**config.mk**
```make
export PLATFORM = ihp-sg13g2
export DESIGN_NAME = rv_mem_arb
export DESIGN_NICKNAME = d
export VERILOG_FILES = /design/src/rtl/rv_mem_arb.sv
export SDC_FILE = /design/constraint.sdc
export NUM_CORES = 1
export LEC_CHECK = 0
export BUFFER_PORTS_ARGS = -buffer_cell sg13g2_buf_2
export CAP_MARGIN = 25
export CELL_PAD_IN_SITES_DETAIL_PLACEMENT = 1
export CELL_PAD_IN_SITES_GLOBAL_PLACEMENT = 1
export CORE_ASPECT_RATIO = 2
export CORE_UTILIZATION = 40
export DETAILED_ROUTE_END_ITERATION = 10
export HOLD_SLACK_MARGIN = 0.1
export MAX_ROUTING_LAYER = Metal4
export PLACE_DENSITY = 0.81
export SLEW_MARGIN = 20
export SYNTH_ARGS = -nofsm -noshare
export SYNTH_HDL_FRONTEND = slang
export SYNTH_SLANG_ARGS = --single-unit
```
**constraint.sdc**
```tcl
create_clock -name clk -period 1.5 [get_ports clk]
set_input_delay 0.15 -clock clk [delete_from_list [all_inputs] [get_ports clk]]
set_output_delay 0.15 -clock clk [all_outputs]
set_load 0.05 [all_outputs]
```
**src/rtl/rv_mem_arb.sv**
```systemverilog
// Shares one single-port memory bus between the core's fetch and data ports, one step at a time.
// Optional single-entry fetch buffer: define RV_ARB_IBUF_EN.
module rv_mem_arb #(
  parameter int unsigned WAIT_MAX = 255,
  parameter int unsigned DFIRST   = 1
) (
  input  logic        clk,
  input  logic        xreset,
  input  logic [31:0] i_adr,
  input  logic        i_re,
  output logic [31:0] i_dr,
  output logic        i_rdy,
  input  logic [31:0] d_adr,
  input  logic        d_re,
  input  logic [31:0] d_dw,
  input  logic [3:0]  d_we,
  output logic [31:0] d_dr,
  output logic        d_rdy,
  output logic [31:0] m_adr,
  output logic        m_re,
  output logic [3:0]  m_we,
  output logic [31:0] m_dw,
  input  logic [31:0] m_dr,
  input  logic        m_ack,
  output logic        err
);

  // state | meaning
  // IDLE  | waiting for a core step
  // D_ACC | data access on the bus
  // I_ACC | instruction fetch on the bus
  // DONE  | core released for one cycle
  typedef enum logic [1:0] {IDLE, D_ACC, I_ACC, DONE} state_t;

  localparam logic [15:0] WAIT_LAST = 16'(WAIT_MAX - 1);

  state_t      state_q, state_d;
  logic [15:0] wcnt_q, wcnt_d;
  logic [31:0] ibuf_q, ibuf_d, dbuf_q, dbuf_d;
  logic [31:0] i_dr_q, i_dr_d, d_dr_q, d_dr_d;
  logic        rdy_q, rdy_d;
  logic        err_q, err_d;
  logic        i_done_q, i_done_d, d_done_q, d_done_d;
  logic        dreq, ihit, ipend, dpend, acc, tmo, fin;
  logic [31:0] rdata;

`ifdef RV_ARB_IBUF_EN
  logic [31:0] tag_q, tag_d;
  logic        ival_q, ival_d;
  logic        st_inval;
  assign st_inval = (state_q == D_ACC) && (d_we != 4'b0) && (d_adr[31:2] == tag_q[31:2]);
  assign ihit     = ival_q && (i_adr == tag_q) && !st_inval;
`else
  assign ihit = 1'b0;
`endif

  assign dreq  = d_re | (d_we != 4'b0);
  assign ipend = i_re & ~i_done_q & ~ihit;
  assign dpend = dreq & ~d_done_q;
  assign acc   = (state_q == D_ACC) || (state_q == I_ACC);
  // An ack in the final wait cycle beats the timeout.
  assign tmo   = acc && !m_ack && (wcnt_q == WAIT_LAST);
  assign fin   = acc && (m_ack || tmo);
  assign rdata = m_ack ? m_dr : 32'h0;

  always_comb begin
    state_d  = state_q;
    ibuf_d   = ibuf_q;
    dbuf_d   = dbuf_q;
    i_done_d = i_done_q;
    d_done_d = d_done_q;
    m_adr    = 32'h0;
    m_re     = 1'b0;
    m_we     = 4'b0;
    m_dw     = 32'h0;
`ifdef RV_ARB_IBUF_EN
    tag_d    = tag_q;
    ival_d   = ival_q;
`endif
    unique case (state_q)
      IDLE: begin
        i_done_d = 1'b0;
        d_done_d = 1'b0;
        if (dreq || i_re) dbuf_d = 32'h0;
        if (DFIRST != 0) begin
          if (dreq)       state_d = D_ACC;
          else if (ipend) state_d = I_ACC;
          else if (i_re)  state_d = DONE;
        end else begin
          if (ipend)      state_d = I_ACC;
          else if (dreq)  state_d = D_ACC;
          else if (i_re)  state_d = DONE;
        end
      end
      D_ACC: begin
        m_adr = d_adr;
        m_re  = d_re;
        m_we  = d_we;
        m_dw  = d_dw;
        if (fin) begin
          dbuf_d   = d_re ? rdata : 32'h0;
          d_done_d = 1'b1;
          state_d  = ipend ? I_ACC : DONE;
        end
      end
      I_ACC: begin
        m_adr = i_adr;
        m_re  = 1'b1;
        if (fin) begin
          ibuf_d   = rdata;
          i_done_d = 1'b1;
          state_d  = dpend ? D_ACC : DONE;
`ifdef RV_ARB_IBUF_EN
          tag_d    = i_adr;
          ival_d   = m_ack;
`endif
        end
      end
      DONE: begin
        i_done_d = 1'b0;
        d_done_d = 1'b0;
        state_d  = IDLE;
      end
      default: state_d = IDLE;
    endcase
`ifdef RV_ARB_IBUF_EN
    if (st_inval) ival_d = 1'b0;
`endif
  end

  always_comb begin
    wcnt_d = (acc && !fin) ? wcnt_q + 16'd1 : 16'd0;
    err_d  = err_q | tmo;
    rdy_d  = (state_d == DONE);
    i_dr_d = rdy_d ? ibuf_d : i_dr_q;
    d_dr_d = rdy_d ? dbuf_d : d_dr_q;
  end

  always_ff @(posedge clk or negedge xreset) begin
    if (!xreset) begin
      state_q  <= IDLE;
      wcnt_q   <= 16'd0;
      ibuf_q   <= 32'h0;
      dbuf_q   <= 32'h0;
      i_dr_q   <= 32'h0;
      d_dr_q   <= 32'h0;
      rdy_q    <= 1'b0;
      err_q    <= 1'b0;
      i_done_q <= 1'b0;
      d_done_q <= 1'b0;
    end else begin
      state_q  <= state_d;
      wcnt_q   <= wcnt_d;
      ibuf_q   <= ibuf_d;
      dbuf_q   <= dbuf_d;
      i_dr_q   <= i_dr_d;
      d_dr_q   <= d_dr_d;
      rdy_q    <= rdy_d;
      err_q    <= err_d;
      i_done_q <= i_done_d;
      d_done_q <= d_done_d;
    end
  end

`ifdef RV_ARB_IBUF_EN
  always_ff @(posedge clk or negedge xreset) begin
    if (!xreset) begin
      tag_q  <= 32'h0;
      ival_q <= 1'b0;
    end else begin
      tag_q  <= tag_d;
      ival_q <= ival_d;
    end
  end
`endif

  assign i_rdy = rdy_q;
  assign d_rdy = rdy_q;
  assign i_dr  = i_dr_q;
  assign d_dr  = d_dr_q;
  assign err   = err_q;

endmodule

```
# Yosys cells after proc, flatten, opt, wreduce, memory -nomap -nowiden
# Cells that the tools add are included.
[word_totals] reg_bits=150 output_inout_bits=136 inputBits=137 wordCells=63
[op_classes] muxes=23 bitwise_logic=6 eq_ne=7 n_reduce_logical=16 add_sub_neg=1
[op_table] op="$mux W32" n=7
[op_table] op="$pmux W32 S2" n=2
[op_table] op="$add A16 B1 Y16 const B" n=1
[op_table] op="$eq A16 B8 Y1 const B" n=1
[op_table] op="$mux W16" n=1
[op_table] op="$mux W2" n=6
[op_table] op="$pmux W2 S4" n=1
[op_table] op="$eq A2 B2 Y1 const B" n=3
[op_table] op="$pmux W1 S2" n=3
[op_table] op="$logic_and A1 B1 Y1" n=4
[op_table] op="$mux W4" n=1
[op_table] op="$ne A2 B2 Y1 const B" n=2
[op_table] op="$reduce_and A2 Y1" n=2
[op_table] op="$reduce_bool A2 Y1" n=2
[op_table] op="$reduce_bool A4 Y1" n=1
[op_table] op="$logic_or A1 B1 Y1" n=3
[op_table] op="$and A1 B1 Y1" n=2
[op_table] op="$eq A2 B1 Y1 const B" n=1
[op_table] op="$logic_not A1 Y1" n=2
[op_table] op="$logic_not A2 Y1" n=1
[op_table] op="$mux W1" n=2
[op_table] op="$not A1 Y1" n=2
[op_table] op="$or A1 B1 Y1" n=2
[op_table] op="$reduce_or A2 Y1" n=1

# Longest topological paths before layout
# Gate-level depths: netlist of run 1.
[depth] depth_word=9 ltp_mapped=10 ltp_nobuf=6

# Worst setup path after synthesis of run 1
# No wires, ideal clock.
[synth_path] path_kind="register to register" startpoint="register wcnt_q[0]" endpoint="register d_dr_q[13] (netlist: d_dr[13])" arrival_time_ns=1.211 required_ns=1.379 path_stages_with_launch=11 slack_ns=0.168 synth_period_minus_slack_ns=1.332 path_cell_list="dfrbpq_1 -> buf_4 -> or4_1 -> nor4_2 -> a22oi_1 -> buf_4 -> o21ai_1 -> nand2_2 -> buf_8 -> buf_8 -> mux2_1"
[synth_via] elab_chain_len=7 word_cells_on_any_way=10
[synth_lines] item="start, declared" line="38" rtl="logic [15:0] wcnt_q, wcnt_d;"
[synth_lines] item="start signal, assigned" line="153" rtl="wcnt_q <= wcnt_d;"
[synth_lines] item="$eq A16 B8 Y1 (*)" line="62" rtl="assign tmo = acc && !m_ack && (wcnt_q == WAIT_LAST);"
[synth_lines] item="$logic_and A1 B1 Y1 (*)" line="62"
[synth_lines] item="$logic_or A1 B1 Y1 (*)" line="63" rtl="assign fin = acc && (m_ack || tmo);"
[synth_lines] item="$logic_and A1 B1 Y1 (*)" line="63"
[synth_lines] item="$mux W2 (on tied branches)" line="109, 100"
[synth_lines] item="$pmux W2 S4" line="80" rtl="unique case (state_q)"
[synth_lines] item="$eq A2 B2 Y1" line="134" rtl="rdy_d = (state_d == DONE);"
[synth_lines] item="end signal, assigned" line="157" rtl="d_dr_q <= d_dr_d;"
[synth_lines] item="end, declared" line="40" rtl="logic [31:0] i_dr_q, i_dr_d, d_dr_q, d_dr_d;"
# Mark *: on every way between the ends. The rest lies on a longest branch, timed or not.
# A chain may end at the register's enable or synchronous reset.

# Worst setup path in the final report of run 1
[layout_path] startpoint="register wcnt_q[10]" endpoint="register d_dr_q[10] (netlist: d_dr[10])"
# Same word-level chain as after synthesis.

==> results_dict.tcl, run 1 <==
set metrics [dict create \
    status "finished with violations" \
    violations "fanout limit, setup timing" \
    antenna_left 0 \
    synth.most_common_cell "dfrbpq_1" \
    ys_warn_count 1 \
    grt_util_metal2 0.264 \
    io_buffers 272 \
    drc 0 \
    finalSetupTns_ns -0.0176 \
    maxSlewHeadroom 0.882 \
    row_count 64 \
    dieArea_mm2 0.0447 \
    globalRoutemetal4Util 0.000999 \
    crit_required_ns 1.75 \
    ff_latch_area_mm2 0.00735 \
    antenna_found_initial 0 \
    initial_core_util 0.411 \
    overflow 0 \
    timing.final.ws_setup_ns -0.0113 \
    start_kind "register" \
    pre_cts_ws_ns -0.0206 \
    p_per_area_mw_per_mm2 1140 \
    antenna_cells 0 \
    crit_path_max_fanout 8 \
    syn_inst 620 \
    track_usage 0.141 \
    synth-main-ff-cell "dfrbpq_1" \
    ys_ff_latch 150 \
    cts_sinks 150 \
    tritoncts "built" \
    wl_per_cell_um 33.3 \
    cts_buffers 49 \
    synth_common_cells "150 x dfrbpq_1, 68 x and2_1, 68 x inv_1, 64 x mux2_1" \
    synth.avg_cell_area_um2 19.7 \
    period_minus_slack_ns 1.51 \
    vias_per_cell 5.75 \
    finalMaxSlewViolations 0 \
    synthTopCellsByArea "dfrbpq_1 60%, mux2_1 9.5%, and2_1 5.1%" \
    cts_buffer_depth 3 \
    rsz0062_at_grt "true" \
    worstMarginPinSlew_ns 0.296 \
    min_path_type "input pin to async pin" \
    drt_wl_total_mm 35.4 \
    fin_crit_sh 1.01 \
    r2r-start "wcnt_q[10]" \
    place_congestion 0.845 \
    fin_util 0.612 \
    end_kind "register" \
    ys_types 30 \
    grt_pass1_vias 6402 \
    n_tap_cell 0 \
    drt_iter0_drc 333 \
    vdd_drop_max_mv 28.6 \
    rr_endpoint "d_dr[10]" \
    num_vias 6109 \
    io_pins 273 \
    hpwl_mm 25.5 \
    drv_fanout 1 \
    cts_root_buf "buf_8" \
    mappedNetlistArea_mm2 0.0122 \
    placed_cell_area_mm2 0.0151 \
    grt.busiest_layer "Metal2" \
    synth_top_area_frac 0.602 \
    multi_input_area_mm2 0.00407 \
    path_class "register to register" \
    syn2layout_area_growth_pct 49.0 \
    setup_viol 4 \
    insertion_delay_ns 0.37 \
    grt_pass1_wl_mm 50.6 \
    r2r_cells 9 \
    core-area_mm2 0.0297 \
    drive_gt1_frac 0.367 \
    drv_cap 0 \
    ys_seq_area_frac 0.602 \
    grtUsagemetal3 0.154 \
    clock_skew_ns 0.00869 \
    fmax_mhz 662 \
    total_leakage_power_nw 784 \
    n_fill_cell 1823 \
    synthesis.nets 757 \
    nNetsFinal 1191 \
    final_area_mm2 0.0182 \
    grt_max_degree 17 \
    yosysTopAreaCell "dfrbpq_1" \
    worstPathArrival_ns 1.76 \
    clk_pin_slew_ns 0.03 \
    hold_violations 0 \
    cts.htree.levels 5 \
    die_x_um 159 \
    die_y_um 282 \
    regToRegSetupSlack_ns -0.01 \
    first_pass_iters 4 \
]
-- through the flow --
stage | power [mW] | hold slack (ns) | instances
after global routing | 21.5 | 0.197 | 1062
after floorplan | 12.6 | 0.247 | 620
after global placement | 14.7 | 0.279 | 945
final | 20.7 | 0.223 | 1062
after detailed placement | 14.9 | 0.287 | 945
after CTS | 19.9 | 0.142 | 1039
-- what timing repair did --
item | CTS | global route
hold buffers | 33 | 0
gates resized for setup | 58 | 71
endpoints found under the setup margin | 81 | 147
pin swaps | 2 | 17
setup buffers | 2 | 23
hold endpoints to repair | 112 | 0
gates cloned | 0 | 0
-- cell families (layout without fill, tap and decap cells) --
| kind of cell | count (synthesis) | in the layout | synth area share |
|---|---|---|---|
| AO/OA/AOI/OAI | 114 | 114 | 0.101 |
| XOR/XNOR | 15 | 15 | 0.0178 |
| buffers and inverters | 111 | 553 | 0.0662 |
| AND/OR/NAND/NOR | 166 | 166 | 0.118 |
| flip-flops | 150 | 150 | 0.602 |
| multiplexers | 64 | 64 | 0.0952 |
-- placed cells by master (no fill, tap or decap), types with 2 or more instances in the layout --
cell type,Yosys,final
o21ai_1,41,41
dfrbpq_1,150,147
nand4_1,4,4
nor4_2,1,2
buf_8,6,67
a22oi_1,34,34
inv_2,0,2
and2_2,0,2
dfrbpq_2,0,3
buf_16,0,20
buf_1,28,66
buf_4,2,38
buf_2,7,251
nand2_1,41,41
and3_1,2,2
and2_1,68,66
nand2b_1,6,6
nand3_1,5,5
xor2_1,9,9
nor3_1,3,3
xnor2_1,6,6
a21o_1,35,35
inv_1,68,76
a21oi_1,3,3
nor4_1,3,2
or2_1,4,4
nor2_1,24,22
mux2_1,64,64
nor2_2,0,2
dlygate4sd3_1,0,33
-- worst max path at each step --
stage / startpoint / end / depth (start not counted)
detailed placement: wcnt_q[10] / i_dr[16] / 8
floorplan: wcnt_q[0] / d_dr[13] / 10
global placement: wcnt_q[3] / i_dr[13] / 8
CTS: state_q[1] / m_dw[18] / 7
finish: wcnt_q[10] / d_dr[10] / 9
global route: wcnt_q[10] / d_dr[25] / 8
-- critical path, cell delays in order (launching register included) --
cell and delay (ns):
dfrbpq_2 0.19, or4_1 0.24, nor4_2 0.19, a22oi_1 0.15, o21ai_1 0.11, nand2_2 0.10, buf_8 0.10, buf_16 0.09
buf_1 0.08, mux2_1 0.15
-- layer usage --
metal / routed length [um] / up-vias
Metal5: 0 / -
Metal4: 1010 / 0
Metal3: 15300 / 145
Metal2: 19000 / 2911
Metal1: - / 3053
-- sequential cells by signal, summed over array words and instances, names as in the netlist --
name and count:
state_q 2, wcnt_q 16, dbuf_q 32, i_dr 32, d_done_q 1, i_done_q 1, ibuf_q 32, d_rdy 1
d_dr 32, err 1
-- where the power goes --
group          switching (mW)  internal, mW
Sequential              0.437          7.53
Combinational            4.79          3.38
Clock                    1.42          3.18
Total                    6.65          14.1
-- area by class of cell --
type                            instances  area share
Sequential cell                       150       0.404
Timing Repair Buffer                  426       0.266
Multi-Input combinational cell        359       0.224
Clock buffer                           49      0.0827
Inverter                               68      0.0205
Clock inverter                         10     0.00299
Power figures use the tool's default switching activity.
==> run 2, diff against run 1 <==
--- a/config.mk
+++ b/config.mk
@@ -5,7 +5,7 @@
 export SDC_FILE = /design/constraint.sdc
 export NUM_CORES = 1
 export LEC_CHECK = 0
-export BUFFER_PORTS_ARGS = -buffer_cell sg13g2_buf_2
+export BUFFER_PORTS_ARGS = -buffer_cell sg13g2_buf_1
 export CAP_MARGIN = 25
 export CELL_PAD_IN_SITES_DETAIL_PLACEMENT = 1
 export CELL_PAD_IN_SITES_GLOBAL_PLACEMENT = 1
@@ -15,7 +15,6 @@
 export HOLD_SLACK_MARGIN = 0.1
 export MAX_ROUTING_LAYER = Metal4
 export PLACE_DENSITY = 0.81
-export SLEW_MARGIN = 20
 export SYNTH_ARGS = -nofsm -noshare
 export SYNTH_HDL_FRONTEND = slang
 export SYNTH_SLANG_ARGS = --single-unit
==> run 2 against run 1 <==
Compared with the run above: the run still ends with fanout limit, setup timing unresolved; first-iteration DRC count is 3.6% higher; combinational power is 1% lower; non-clock buffer count stayed put; clock skew hardly changed; maximum frequency is 4.1% lower; sequential share of layout area is 0.32 points higher; highest routed layer unchanged.
==> results_dict.tcl, run 2 (synthesis results as in run 1) <==
set metrics [dict create \
    insertion_delay_ns 0.37 \
    finalPower_mw 20.6 \
    antenna_left 0 \
    r2r-start "wcnt_q[3]" \
    drt_wl_total_mm 35.5 \
    grt_pass1_wl_mm 49.7 \
    hpwl_mm 24.7 \
    grt_max_degree 17 \
    num_vias 6136 \
    drive_gt1_frac 0.184 \
    clk_pin_slew_ns 0.03 \
    slowest_stage "dfrbpq_1" \
    clock_skew_ns 0.00831 \
    critPathLaunch "wcnt_q[3]" \
    drt_iter0_drc 345 \
    fin_crit_sh 1.05 \
    initial_core_util 0.411 \
    globalRoutemetal4Util 0.000799 \
    grtUsagemetal3 0.154 \
    p_per_area_mw_per_mm2 1140 \
    violations "fanout limit, setup timing" \
    total_leakage_power_nw 787 \
    place_congestion 0.832 \
    layout_common_cells "262 x buf_1, 146 x dfrbpq_1, 77 x inv_1" \
    min_path_type "input pin to async pin" \
    instances_no_fill 1062 \
    n_tap_cell 0 \
    timing.final.ws_setup_ns -0.0752 \
    fmax_mhz 635 \
    period_minus_slack_ns 1.58 \
    grt.busiest_layer "Metal2" \
    worstPathCellList "nand3_1, buf_4, nor4_2, a22oi_1, buf_1, o21ai_1, nand2_2, buf_8, buf_16, buf_16, mux2_1" \
    nNetsFinal 1191 \
    wl_per_cell_um 33.5 \
    crit_path_max_fanout 8 \
    path_class "register to register" \
    worstPathArrival_ns 1.82 \
    vias_per_cell 5.78 \
    cts_buffers 49 \
    start_kind "register" \
    status "finished with violations" \
    hold_violations 0 \
    cts.htree.levels 5 \
    cts_sinks 150 \
    drc 0 \
    tritoncts "built" \
    hold_slack_ns 0.174 \
    first_pass_iters 4 \
    worst_path_largest_cell_delay_ns 0.20 \
    drv_fanout 1 \
    die_y_um 282 \
    track_usage 0.138 \
    grt_util_metal2 0.252 \
    syn2layout_area_growth_pct 47.9 \
    row_count 64 \
    cp.buffers_inverters 5 \
    cts_buffer_depth 3 \
    cts_root_buf "buf_8" \
    io_buffers 272 \
    grt_pass1_vias 6290 \
    vdd_drop_max_mv 41.8 \
    antenna_cells 0 \
    fin_util 0.607 \
    end_kind "register" \
    setup_viol 58 \
    die_x_um 159 \
    rsz0062_at_grt "true" \
    path_common_cell "buf_16" \
    dieArea_mm2 0.0447 \
    maxSlewHeadroom 0.884 \
    cp_top_family "buffers and inverters" \
    io_pins 273 \
    overflow 0 \
    core-area_mm2 0.0297 \
    crit_required_ns 1.74 \
    worstMarginPinSlew_ns 0.291 \
    dp_cells 944 \
    antenna_found_initial 0 \
    final_common_cell "buf_1" \
    finalMaxSlewViolations 0 \
    drv_cap 0 \
]
==> run 2: changes by cell type in the layout (fill, tap and decap cells not counted), sizes merged <==
cell,before,now
dlygate4sd3,33,32
buf,442,443
==> run 2: area by class of cell <==
type	instances	area, um2
clock buffer	49	1500
clock inverter	10	54.4
fill	1810	11700
inverter	68	372
multi-input combinational	359	4090
sequential	150	7360
timing repair buffer	426	4680
==> run 2: repair_timing <==
action,4_1_cts,5_1_grt
pin swaps,4,7
hold endpoints to repair,100,0
gates resized for setup,92,95
hold buffers,32,0
setup buffers,10,17
setup endpoints to repair,108,131
cloned,0,0
==> run 2: metal layers <==
layer   routed length [um]  vias up
Metal1                   -     3054
Metal3               15400      151
Metal5                   0        -
Metal2               18900     2931
Metal4                1190        0
==> run 2: where the power goes <==
| group | total [mW] | switching (mW) | internal (mW) |
|---|---|---|---|
| Sequential | 7.97 | 0.431 | 7.54 |
| Clock | 4.58 | 1.40 | 3.18 |
| Combinational | 8.09 | 4.82 | 3.27 |
| Total | 20.6 | 6.65 | 14.0 |
==> run 2: worst paths after layout <==
check / slack (ns) / to / cells after the start
hold / removal: 0.17 / i_dr[1] / 1
setup reg to reg: -0.08 / i_dr[25] / 11
min in group clk: 0.18 / state_q[1] / 4
max in group asynchronous: 0.87 / i_dr[30] / 3
setup / recovery: -0.08 / i_dr[25] / 11
hold reg to reg: 0.28 / err / 1
==> run 2: worst register-to-register path, stage delays in order, from the launching register on <==
cell and delay, ns:
dfrbpq_1 0.20, nand3_1 0.10, buf_4 0.11, nor4_2 0.16, a22oi_1 0.15, buf_1 0.10
o21ai_1 0.08, nand2_2 0.11, buf_8 0.11, buf_16 0.09, buf_16 0.08, mux2_1 0.15
==> run 2: stage by stage <==
step | setup TNS, ns | setup slack, ns | instance area (um2)
finish | -2.71 | -0.0752 | 18100
global route | -7.37 | -0.140 | 18100
CTS | -0.00575 | -0.00317 | 17200
detailed placement | -0.130 | -0.0168 | 14700
global placement | -0.0151 | -0.0151 | 14700
floorplan | 0 | 0.168 | 12200
==> run 3, diff against run 2 <==
--- a/config.mk
+++ b/config.mk
@@ -5,16 +5,17 @@
 export SDC_FILE = /design/constraint.sdc
 export NUM_CORES = 1
 export LEC_CHECK = 0
+export ABC_AREA = 1
 export BUFFER_PORTS_ARGS = -buffer_cell sg13g2_buf_1
 export CAP_MARGIN = 25
 export CELL_PAD_IN_SITES_DETAIL_PLACEMENT = 1
 export CELL_PAD_IN_SITES_GLOBAL_PLACEMENT = 1
 export CORE_ASPECT_RATIO = 2
-export CORE_UTILIZATION = 40
+export CORE_UTILIZATION = 39
 export DETAILED_ROUTE_END_ITERATION = 10
 export HOLD_SLACK_MARGIN = 0.1
 export MAX_ROUTING_LAYER = Metal4
-export PLACE_DENSITY = 0.81
+export PLACE_DENSITY = 0.82
 export SYNTH_ARGS = -nofsm -noshare
 export SYNTH_HDL_FRONTEND = slang
 export SYNTH_SLANG_ARGS = --single-unit
==> run 3 against run 2 <==
Compared with the run above: the run ends with fanout limit unresolved; clock-buffer cell count did not move; critical path depth fell by 2; final cell count rose by 25%; via count rose by 18%; first-iteration DRC count rose by 20%; largest cell class unchanged; highest routed layer unchanged.
==> results_dict.tcl, run 3 <==
set metrics [dict create \
    status "finished with violations" \
    violations "fanout limit" \
    first_pass_iters 4 \
    vdd_drop_max_mv 21.2 \
    worstPathArrival_ns 1.34 \
    syn2layout_area_growth_pct 51.7 \
    clock_skew_ns 0.00596 \
    final_common_cell "buf_1" \
    n_tap_cell 0 \
    fin_crit_sh 0.995 \
    fin_util 0.603 \
    io_buffers 272 \
    ys_seq_area_frac 0.572 \
    regToRegSetupSlack_ns 0.03 \
    n_fill_cell 2139 \
    hpwl_mm 28.4 \
    syn_inst 861 \
    grt_pass1_vias 7309 \
    drv_fanout 1 \
    rsz0062_at_grt "true" \
    place_congestion 0.682 \
    layout_common_cells "280 x buf_1, 257 x nand2_1, 146 x dfrbpq_1" \
    wl_per_cell_um 30.6 \
    synth.most_common_cell "nand2_1" \
    track_usage 0.144 \
    cts_sinks 150 \
    synth_comb_area_leader "simple AND/OR/NAND/NOR gates" \
    hold_violations 0 \
    cts_root_buf "buf_8" \
    min_path_type "input pin to register" \
    cts_buffer_depth 3 \
    grt_max_degree 17 \
    initial_core_util 0.397 \
    core-area_mm2 0.0323 \
    dieArea_mm2 0.0477 \
    worstMarginPinSlew_ns 0.290 \
    start_kind "register" \
    yosysTopAreaCell "dfrbpq_1" \
    antenna_cells 0 \
    crit_required_ns 1.35 \
    clkPwrFrac 0.224 \
    pre_cts_ws_ns -0.0273 \
    synth_top_area_frac 0.572 \
    multi_input_area_mm2 0.00479 \
    drt_iter0_drc 415 \
    cts.htree.levels 5 \
    grt_pass1_wl_mm 55.7 \
    slowest_stage "dfrbpq_2" \
    vias_per_cell 5.46 \
    tritoncts "built" \
    die_x_um 163 \
    insertion_delay_ns 0.37 \
    cts_buffers 49 \
    nNetsFinal 1454 \
    ys_ff_latch 150 \
    worstPathCellList "inv_2, nor2_2, buf_2, inv_4, buf_8, buf_8, buf_8, o21ai_1, buf_8" \
    ys_types 24 \
    die_y_um 292 \
    drv_cap 0 \
    finalMaxSlewViolations 0 \
    synth.mux.area_fraction 0 \
    ys_warn_count 1 \
    clk_pin_slew_ns 0.03 \
    period_minus_slack_ns 1.49 \
    mappedNetlistArea_mm2 0.0129 \
    drc 0 \
    ff_latch_area_mm2 0.00736 \
    yosys.area_share.simple 0.279 \
    synth_compound_area_frac 0.0571 \
    synthXorXnorAreaFrac 0 \
    end_kind "output port" \
    cellInternalPower_mw 13.6 \
    num_vias 7229 \
    antenna_left 0 \
    path_common_cell "buf_8" \
    synthesis.nets 998 \
    antenna_found_initial 0 \
    switching_share 0.337 \
    overflow 0 \
    synth-main-ff-cell "dfrbpq_1" \
    comb_power_share 0.412 \
    crit_path_max_fanout 8 \
    io_pins 273 \
    row_count 67 \
    p_switching_mw 6.94 \
    total_leakage_power_nw 830 \
    finalSetupTns_ns 0 \
    synth_common_cells "362 x nand2_1, 150 x dfrbpq_1, 121 x inv_1, 37 x nor2b_1, 35 x o21ai_1" \
    maxSlewHeadroom 0.884 \
    fmax_mhz 670 \
    drive_gt1_frac 0.254 \
    worst_path_largest_cell_delay_ns 0.19 \
    synthTopCellsByArea "dfrbpq_1 57%, nand2_1 20%, inv_1 5.1%" \
    sequentialPowerShare 0.364 \
    path_class "register to output port" \
    synth.avg_cell_area_um2 14.9 \
    setup_viol 0 \
    p_per_area_mw_per_mm2 1060 \
    timing.final.ws_setup_ns 0.00770 \
    drt_wl_total_mm 40.5 \
]
## run 3: repair_timing
item | in CTS | in global routing
resized for setup | 102 | 229
endpoints found under the hold margin | 48 | 0
endpoints found under the setup margin | 92 | 157
pin swaps | 5 | 20
hold buffers | 29 | 0
setup buffers | 8 | 18
## run 3: power by group through the flow
stage,clock (mW),sequential (mW),combinational [mW]
after floorplan,0,8.29,3.36
after global routing,4.83,7.57,8.95
after CTS,4.62,7.48,7.02
after global placement,0,7.47,6.26
final,4.62,7.49,8.47
after detailed placement,0,7.49,6.40
## run 3: critical path, delay by kind of cell, from the launching register on
family	cells	cell delay (ns)
AOI/OAI and AO/OA	1	0.14
buffers and inverters	7	0.57
DFF	1	0.19
and+or+nand+nor	1	0.06
## run 3: worst paths after layout
kind / cells after the start / to / start
max reg2reg: 15 / d_dr[3] / state_q[0]
min reg2reg: 2 / dbuf_q[15] / dbuf_q[15]
min in group asynchronous: 2 / i_dr[19] / xreset
min: 5 / dbuf_q[2] / m_dr[2]
max in group asynchronous: 3 / i_dr[22] / xreset
max: 9 / m_adr[29] / state_q[0]
## run 3: per-stage QoR
step	std cells	power, mW	instance area (um2)	hold WS (ns)
3_5_place_dp	1212	13.9	15700	0.278
3_3_place_gp	1212	13.7	15700	0.274
2_1_floorplan	861	11.7	12900	0.247
5_1_grt	1325	21.3	19500	0.137
6_report	1325	20.6	19500	0.151
4_1_cts	1308	19.1	18200	0.108
## run 3: cell families (layout without fill, tap and decap cells)
family,after synthesis,after routing
and+or+nand+nor,469,469
DFF,150,150
AOI/OAI and AO/OA,74,74
buffers and inverters,168,632
## run 3: area by class of cell
| class | instances | area share |
|---|---|---|
| Inverter | 122 | 0.0347 |
| Multi-Input combinational cell | 543 | 0.246 |
| Clock inverter | 10 | 0.00279 |
| Timing Repair Buffer | 451 | 0.263 |
| Clock buffer | 49 | 0.0772 |
| Sequential cell | 150 | 0.377 |
## run 3: metal layers
layer	global-route usage	vias to the layer above	wire, um	share of wire
Metal1	-	3672	-	-
Metal2	0.272	3431	22600	0.56
Metal3	0.152	126	16700	0.41
Metal4	0.00430	0	1160	0.029
Metal5	-	-	0	0
